===== src/rtl/uart_mmio_pkg.sv =====
// rtl/uart_mmio_pkg.sv - register map, status bits and TX FSM encoding for uart_tx_mmio
package uart_mmio_pkg;
    localparam logic [1:0] OFF_TXDATA = 2'd0;
    localparam logic [1:0] OFF_STATUS = 2'd1;
    localparam logic [1:0] OFF_BAUD   = 2'd2;

    localparam int ST_BUSY   = 0;
    localparam int ST_FULL   = 1;
    localparam int ST_EMPTY  = 2;
    localparam int ST_OVF    = 3;
    localparam int ST_CNT_LO = 4;

    localparam int          FRAME_BITS = 10;
    localparam logic [15:0] MIN_DIV    = 16'd2;

    typedef enum logic [1:0] {
        IDLE  = 2'd0,
        START = 2'd1,
        DATA  = 2'd2,
        STOP  = 2'd3
    } txState_t;
endpackage


===== src/rtl/uart_tx_fifo.sv =====
// rtl/uart_tx_fifo.sv - synchronous FIFO with head data-out; a push is accepted when full only if a pop coincides
module uart_tx_fifo #(
    parameter int DEPTH = 4,
    parameter int WIDTH = 8
) (
    input  logic                     clk,
    input  logic                     rst,
    input  logic                     push,
    input  logic                     pop,
    input  logic [WIDTH-1:0]         din,
    output logic [WIDTH-1:0]         dout,
    output logic                     full,
    output logic                     empty,
    output logic [$clog2(DEPTH):0]   count
);
    localparam int AW = $clog2(DEPTH);
    localparam logic [AW:0] FULL_CNT = (AW+1)'(DEPTH);

    logic [WIDTH-1:0] mem [DEPTH];
    logic [AW-1:0]    wrPtr;
    logic [AW-1:0]    rdPtr;
    logic             doPush;
    logic             doPop;

    assign doPop  = pop && !empty;
    assign doPush = push && (!full || doPop);
    assign full   = count == FULL_CNT;
    assign empty  = count == '0;
    assign dout   = mem[rdPtr];

    always_ff @(posedge clk) begin
        if (rst) begin
            wrPtr <= '0;
            rdPtr <= '0;
            count <= '0;
        end else begin
            if (doPush) begin
                mem[wrPtr] <= din;
                wrPtr      <= wrPtr + AW'(1);
            end
            if (doPop) begin
                rdPtr <= rdPtr + AW'(1);
            end
            case ({doPush, doPop})
                2'b10:   count <= count + (AW+1)'(1);
                2'b01:   count <= count - (AW+1)'(1);
                default: ;
            endcase
        end
    end
endmodule


===== src/rtl/uart_tx_mmio.sv =====
// rtl/uart_tx_mmio.sv - memory-mapped 8N1 UART transmitter: bus decode, registers and baud-paced TX FSM
module uart_tx_mmio
    import uart_mmio_pkg::*;
#(
    parameter logic [31:0] BASE_ADDR   = 32'h1001_0000,
    parameter logic [15:0] DEFAULT_DIV = 16'd434,
    parameter int          FIFO_DEPTH  = 4
) (
    input  logic        clk,
    input  logic        rst,
    input  logic [31:0] HADDR,
    input  logic [31:0] HWDATA,
    input  logic        MemWrite,
    input  logic        MemRead,
    output logic [31:0] HRDATA,
    output logic        tx,
    output logic        irq
);
    localparam int CW = $clog2(FIFO_DEPTH) + 1;

    logic          hit;
    logic [1:0]    offset;
    logic          wrTxData;
    logic          wrStatus;
    logic          wrBaud;
    logic          fifoPop;
    logic          fifoFull;
    logic          fifoEmpty;
    logic [7:0]    fifoHead;
    logic [CW-1:0] fifoCount;
    logic [15:0]   baudDiv;
    logic [15:0]   shadowDiv;
    logic [15:0]   baudCnt;
    logic          overflow;
    logic          bitDone;
    txState_t      state;
    logic [7:0]    shiftReg;
    logic [2:0]    bitIdx;
    logic [31:0]   statusWord;
    logic          unusedBits;

    assign hit      = HADDR[31:4] == BASE_ADDR[31:4];
    assign offset   = HADDR[3:2];
    assign wrTxData = MemWrite && hit && (offset == OFF_TXDATA);
    assign wrStatus = MemWrite && hit && (offset == OFF_STATUS);
    assign wrBaud   = MemWrite && hit && (offset == OFF_BAUD);
    assign bitDone  = baudCnt == 16'd0;
    // The FSM only consumes a byte when idle or at the end of a stop bit
    assign fifoPop  = !fifoEmpty && ((state == IDLE) || ((state == STOP) && bitDone));
    assign unusedBits = ^{HADDR[1:0], HWDATA[31:16]};

    uart_tx_fifo #(.DEPTH(FIFO_DEPTH), .WIDTH(8)) u_fifo (
        .clk   (clk),
        .rst   (rst),
        .push  (wrTxData),
        .pop   (fifoPop),
        .din   (HWDATA[7:0]),
        .dout  (fifoHead),
        .full  (fifoFull),
        .empty (fifoEmpty),
        .count (fifoCount)
    );

    always_comb begin
        statusWord                    = '0;
        statusWord[ST_BUSY]           = state != IDLE;
        statusWord[ST_FULL]           = fifoFull;
        statusWord[ST_EMPTY]          = fifoEmpty;
        statusWord[ST_OVF]            = overflow;
        statusWord[ST_CNT_LO +: 3]    = 3'(fifoCount);
    end

    always_comb begin
        HRDATA = '0;
        if (MemRead && hit) begin
            case (offset)
                OFF_STATUS: HRDATA = statusWord;
                OFF_BAUD:   HRDATA = {16'h0, baudDiv};
                default:    HRDATA = '0;
            endcase
        end
    end

    always_ff @(posedge clk) begin
        if (rst) begin
            baudDiv  <= DEFAULT_DIV;
            overflow <= 1'b0;
        end else begin
            if (wrBaud) begin
                baudDiv <= (HWDATA[15:0] < MIN_DIV) ? MIN_DIV : HWDATA[15:0];
            end
            // A dropped push outranks a simultaneous clear
            if (wrTxData && fifoFull && !fifoPop) begin
                overflow <= 1'b1;
            end else if (wrStatus && HWDATA[ST_OVF]) begin
                overflow <= 1'b0;
            end
        end
    end

    always_ff @(posedge clk) begin
        if (rst) begin
            state     <= IDLE;
            tx        <= 1'b1;
            irq       <= 1'b1;
            baudCnt   <= '0;
            shadowDiv <= DEFAULT_DIV;
            shiftReg  <= '0;
            bitIdx    <= '0;
        end else begin
            irq <= fifoEmpty && (state == IDLE);
            if (state != IDLE) begin
                baudCnt <= baudCnt - 16'd1;
            end
            if (fifoPop) begin
                shiftReg  <= fifoHead;
                shadowDiv <= baudDiv;
                baudCnt   <= baudDiv - 16'd1;
                state     <= START;
                tx        <= 1'b0;
            end else begin
                case (state)
                    START: if (bitDone) begin
                        state   <= DATA;
                        bitIdx  <= '0;
                        tx      <= shiftReg[0];
                        baudCnt <= shadowDiv - 16'd1;
                    end
                    DATA: if (bitDone) begin
                        baudCnt <= shadowDiv - 16'd1;
                        if (bitIdx == 3'(FRAME_BITS - 3)) begin
                            state <= STOP;
                            tx    <= 1'b1;
                        end else begin
                            bitIdx <= bitIdx + 3'd1;
                            tx     <= shiftReg[bitIdx + 3'd1];
                        end
                    end
                    STOP: if (bitDone) begin
                        state <= IDLE;
                    end
                    default: ;
                endcase
            end
        end
    end
endmodule


===== config.mk =====
export PLATFORM = ihp-sg13g2
export DESIGN_NAME = uart_tx_mmio
export DESIGN_NICKNAME = d
export VERILOG_FILES = /design/src/rtl/uart_mmio_pkg.sv /design/src/rtl/uart_tx_fifo.sv /design/src/rtl/uart_tx_mmio.sv
export SDC_FILE = /design/constraint.sdc
export NUM_CORES = 1
export LEC_CHECK = 0
export BUFFER_PORTS_ARGS = -buffer_cell sg13g2_buf_2
export CAP_MARGIN = 40
export CORE_ASPECT_RATIO = 0.5
export CORE_UTILIZATION = 50
export CTS_CLUSTER_SIZE = 6
export DETAILED_ROUTE_END_ITERATION = 8
export PLACE_DENSITY = 0.69
export SLEW_MARGIN = 10
export SYNTH_ARGS = -nofsm -noshare
export SYNTH_HDL_FRONTEND = slang
export SYNTH_HIERARCHICAL = 1
export SYNTH_SLANG_ARGS = --single-unit
export TNS_END_PERCENT = 30

===== constraint.sdc =====
create_clock -name clk -period 2.5 [get_ports clk]
set_clock_uncertainty 0.1 [all_clocks]
set_input_delay 0.625 -clock clk [delete_from_list [all_inputs] [get_ports clk]]
set_output_delay 0.625 -clock clk [all_outputs]
set_load 0.01 [all_outputs]

Word level (Yosys, flattened, before mapping)
Memories as Yosys holds them, arrays and structs flattened. A register that Yosys moved wholly into a read port is not among the register bits.
Cells that the tools add are included.
Widths: inputs -> output; s select.
{"block": "word_totals", "ff_bits": 63, "mem_bits_rw": 32, "wordCells": 108, "memories": 1}
{"name": "u_fifo.mem", "depth": 4, "width": 8, "rd": 1, "rd_ports_with_merged_regs": 1, "wr": 1, "line_no": "uart_tx_fifo.sv:19", "rtl": "logic [WIDTH-1:0] mem [DEPTH];"}
{"block": "classes", "add_sub_neg": 8, "order_cmp": 2, "n_eq_ne": 19, "muxes": 30, "bitwise_logic": 1, "reduce_logical": 35}
{"cell": "$mux 16", "count": 6}
{"cell": "$sub 16x1->16 const B", "count": 3}
{"cell": "$pmux 16 s2", "count": 1}
{"cell": "$eq 28x25->1 const B", "count": 1}
{"cell": "$logic_not 16->1", "count": 1}
{"cell": "$lt 16x2->1 const B", "count": 1}
{"cell": "$reduce_and 5->1", "count": 3}
{"cell": "$logic_and 1x1->1", "count": 13}
{"cell": "$ne 3x3->1 const B", "count": 4}
{"cell": "$pmux 3 s2", "count": 2}
{"cell": "$mux 1", "count": 11}
{"cell": "$ne 2x2->1 const B", "count": 5}
{"cell": "$mux 3", "count": 3}
{"cell": "$eq 2x2->1 const B", "count": 4}
{"cell": "$mux 2", "count": 4}
{"cell": "$reduce_bool 2->1", "count": 4}
{"cell": "$add 3x1->3 const B", "count": 2}
{"cell": "$eq 2x1->1 const B", "count": 3}
{"cell": "$eq 3x3->1 const B", "count": 2}
{"cell": "$pmux 2 s3", "count": 1}
{"cell": "$reduce_bool 3->1", "count": 2}
{"cell": "$add 2x1->2 const B", "count": 2}
{"cell": "$logic_not 2->1", "count": 2}
{"cell": "$lt 3x4->1 const B", "count": 1}
{"cell": "10 further kinds", "count": 14}

Depth between registers and ports, before layout
{"block": "depth", "depth_word": 10, "depth_mapped": 13, "ltp_nobuf": 9}

By module
Netlist, hierarchy kept.
{"module": "uart_tx_mmio", "instances": 1, "cells_per_inst": 499, "area_each_um2": 7464.0}
{"module": "uart_tx_fifo", "instances": 1, "cells_per_inst": 136, "area_each_um2": 3489.1}

Worst setup path after synthesis
OpenSTA, ideal clock, no wires.
{"block": "synth_path", "path_type": "input -> output", "startpoint": "in HADDR[11]", "endpoint": "out HRDATA[10]", "arrival_time_ns": 1.444, "path_slack_ns": 0.331, "stages": 6, "path_buffers": 1, "cell_sequence": "nor4_1 > nand2_1 > nor4_2 > and3_1 > buf_1 > and2_1"}
{"block": "synth_via", "elab_chain_len": 3}
{"element": "start: declaration", "line_no": "uart_tx_mmio.sv:11", "rtl": "input logic [31:0] HADDR,"}
{"element": "$eq 28x25->1", "line_no": "uart_tx_mmio.sv:42", "rtl": "assign hit = HADDR[31:4] == BASE_ADDR[31:4];"}
{"element": "$logic_and 1x1->1", "line_no": "uart_tx_mmio.sv:75", "rtl": "if (MemRead && hit) begin"}
{"element": "$mux 16", "line_no": "uart_tx_mmio.sv:75"}
{"element": "end: declaration", "line_no": "uart_tx_mmio.sv:15", "rtl": "output logic [31:0] HRDATA,"}
Every way passes these cells.

Final worst setup path
{"block": "layout_path", "startpoint": "in HADDR[11]", "endpoint": "out HRDATA[9]"}
The elaborated chain is that of the path after synthesis.

==> metrics.md <==
| Metric | Value |
|---|---|
| Logic pwr share | `0.022` |
| Wire length on Metal3 | `8875 um` |
| Residual DRC | `0` |
| N_taps | `0` |
| Lkg Pwr | `588.2 nW` |
| GP Congestion | `0.4652` |
| Max-Cap Viols | `0` |
| Final-stage net count | `893` |
| Failing checks | `max-fanout violations` |
| CTS resizes | `0` |
| H-tree depth | `4` |
| Vias | `4,727` |
| Slowest stage cell, crit path | `nor4_2` |
| Ant. Diodes | `0` |
| Num CTS Buffers | `17` |
| Setup crit start kind | `input pin` |
| Vias per cell | `5.695` |
| WL Metal4 | `355 um` |
| Pwr/cell area | `292.9 mW/mm2` |
| Clock transition at path regs | `0.03 ns` |
| Area growth syn-to-layout | `18.35%` |
| Worst hold path depth | `2` |
| Hold_buf cts | `0` |
| Max-fanout violation count | `1` |
| Row cnt | `27` |
| Cell Int Power | `0.003238 W` |
| DIE AREA | `0.03412 mm2` |
| Worst setup path class | `in2out` |
| Die width | `244.3 um` |
| Worst-Margin Slew | `0.4389 ns` |
| Critical Path AT | `1.67 ns` |
| Placed Cells | `806` |
| Number of global-route vias before repair | `4,878` |
| Antenna violation net count after detailed routing | `0` |
| Top_reg_cell synth | `dfrbpq_1` |
| Largest net degree at the start of global routing | `17` |
| Final core utilization | `0.6083` |
| Final Non-Filler Cells | `830` |
| Clk sinks | `105` |
| Register area | `0.005144 mm2` |
| Data required, critical path | `1.77 ns` |
| Synth unique cells | `38` |
| Initial drt markers | `235` |
| IO Pins | `102` |
| Grt total ovfl | `0` |
| Final Setup Violations | `0` |
| First-pass GRT wire length | `32,280 um` |
| Max FO, Critical Path | `8` |
| RSZ-0062 raised after global routing | `false` |
| Total track usage | `0.08236` |
| Reg2reg path depth | `10` |
| Final Max Slew Viols | `0` |
| Hold Vio Cnt, Final | `0` |
| Wl on Metal2 | `11,410 um` |
| Part of the power in the clock network | `0.387` |
| Most common cell on crit path | `buf_2` |
| Clk Latency, worst-skew pair | `0.30 ns` |
| Share of the synthesized area in the top cell type | `0.4696` |
| Worst-case clock buffer depth | `2` |
| Yosys warns | `4` |
| Crit path time final | `2.396 ns` |
| Final wirelength | `20,640 um` |
| Worst VDD drop | `4.005 mV` |
| Part of the power in registers | `0.591` |
| Routed len/inst | `24.87 um` |
| Number of I/O port buffers | `67` |
| Top cells by count, synth | `105 x dfrbpq_1, 56 x nand2_1, 54 x mux2_1, 42 x buf_1` |
| Multi-input combinational cell area | `0.005131 mm2` |
| Synth Register Bits | `105` |
| Max Clock Freq | `417.4 MHz` |
| Setup TNS | `0 ns` |
| CP endpoint kind | `output pin` |
| Sw Ratio | `0.1472` |
| Slowest stage delay, CP | `0.23 ns` |
| Avg Inst Size Synth | `17.25 um2` |
| Initial DRT Pass Iterations | `4` |
| Fin crit share | `0.9582` |
| CP Cell Sequence | `buf_2 -> nor4_1 -> nand2_1 -> nor4_2 -> and3_1 -> buf_2 -> and2_1 -> buf_2` |
| Status | `complete, but fails checks` |
| Detailed placer's ending HPWL | `16,360 um` |
| Core area | `0.02131 mm2` |
| Synthesized area | `0.01095 mm2` |
| Synth area leader | `dfrbpq_1` |
| Initial antenna violation count | `0` |
| Net switching power | `0.0005587 W` |
| Fraction of layout cells with a size suffix above 1 | `0.1145` |
| Hold WC Path Type | `reg2reg` |
| Setup Buffers After CTS | `0` |
| Fill cells | `1,117` |
| Starting Density | `0.5140` |
| Part of the Yosys area used for sequential elements | `0.4696` |
| Cell count after synthesis | `635` |
| Die height | `139.7 um` |
| Most common cell in the netlist | `dfrbpq_1` |
| Top cells by area, synth | `dfrbpq_1 47%, mux2_1 8.9%, nand2_1 3.7%` |
| Slew headroom | `0.8249` |
| CTS tree | `built` |
| CTS Root Cell | `buf_8` |
final timing paths:
path                                       from               end  slack [ns]
worst min register to register      shiftReg[6]       shiftReg[6]        0.19
worst max-delay path                  HADDR[11]         HRDATA[9]        0.10
worst min-delay path                shiftReg[6]       shiftReg[6]        0.19
worst max register to register  u_fifo/count[2]  u_fifo/mem[2][2]        0.35
metrics by stage:
step / hold slack (ns) / total power (W) / setup WS [ns] / cell area, um2
finish: 0.1942 / 0.003797 / 0.1045 / 12960
global route: 0.2145 / 0.003896 / 0.01605 / 12960
CTS: 0.1988 / 0.003817 / 0.1100 / 12960
detailed placement: 0.1896 / 0.002345 / 0.08846 / 12180
global placement: 0.1878 / 0.002344 / 0.09383 / 12180
floorplan: 0.1711 / 0.002307 / 0.3313 / 11810
flip-flops by register name, indices dropped and copies added, names as in the netlist, named ones only:
name	count
baudCnt	16
baudDiv	16
bitIdx	3
irq	1
overflow	1
shadowDiv	16
shiftReg	8
state	2
tx	1
u_fifo/count	3
u_fifo/mem	32
u_fifo/rdPtr	2
u_fifo/wrPtr	2
layout make-up:
type / instances / area share
flip-flops and latches: 105 / 0.3968
tie cells: 121 / 0.06774
clock buffers: 17 / 0.05780
clock inverters: 7 / 0.002939
repair buffers: 116 / 0.07460
multi-input cells: 454 / 0.3958
inverters: 10 / 0.004339
critical path: cells and delay by family:
family	cells	cell delay, ns
buf+inv	3	0.26
simple gates	5	0.79
per-layer routing:
layer	GRT usage	vias to the layer above	share of wire
Metal1	-	2545	-
Metal2	0.2068	2113	0.55
Metal3	0.1296	69	0.43
Metal4	0.001029	0	0.017
Metal5	0	-	0
power groups by stage:
stage | clock network [W] | logic, W | registers, W
5_1_grt | 0.00156 | 0.0000935 | 0.00224
2_1_floorplan | 0 | 0.0000406 | 0.00227
3_3_place_gp | 0 | 0.0000777 | 0.00227
6_report | 0.00147 | 0.0000825 | 0.00224
4_1_cts | 0.00149 | 0.0000789 | 0.00224
3_5_place_dp | 0 | 0.0000786 | 0.00227
placed cells by master (no fill, tap or decap), types with 11 or more instances in the layout:
cell and count:
dfrbpq_1 105, tiehi 105, buf_2 69, nand2_1 56
mux2_1 54, buf_1 47, nor2_1 41, a21oi_1 41
nor2b_1 28, o21ai_1 26, nor3_1 25, nor4_1 20
xnor2_1 18, nand2b_1 18, inv_1 16, tielo 16
buf_16 16, nand3_1 15, or2_1 15, and2_1 13
xor2_1 13, a22oi_1 11
cell families (layout without fill, tap and decap cells):
| group | count (synthesis) | in the layout | share of synthesized area |
|---|---|---|---|
| simple gates | 271 | 271 | 0.2289 |
| flops | 105 | 105 | 0.4696 |
| compound gates | 90 | 90 | 0.08113 |
| buf+inv | 73 | 150 | 0.05997 |
| mux | 62 | 62 | 0.1173 |
| xor+xnor | 31 | 31 | 0.04108 |
| other cells | 3 | 121 | 0.001988 |
No activity file was read; power rests on OpenSTA's default activity.
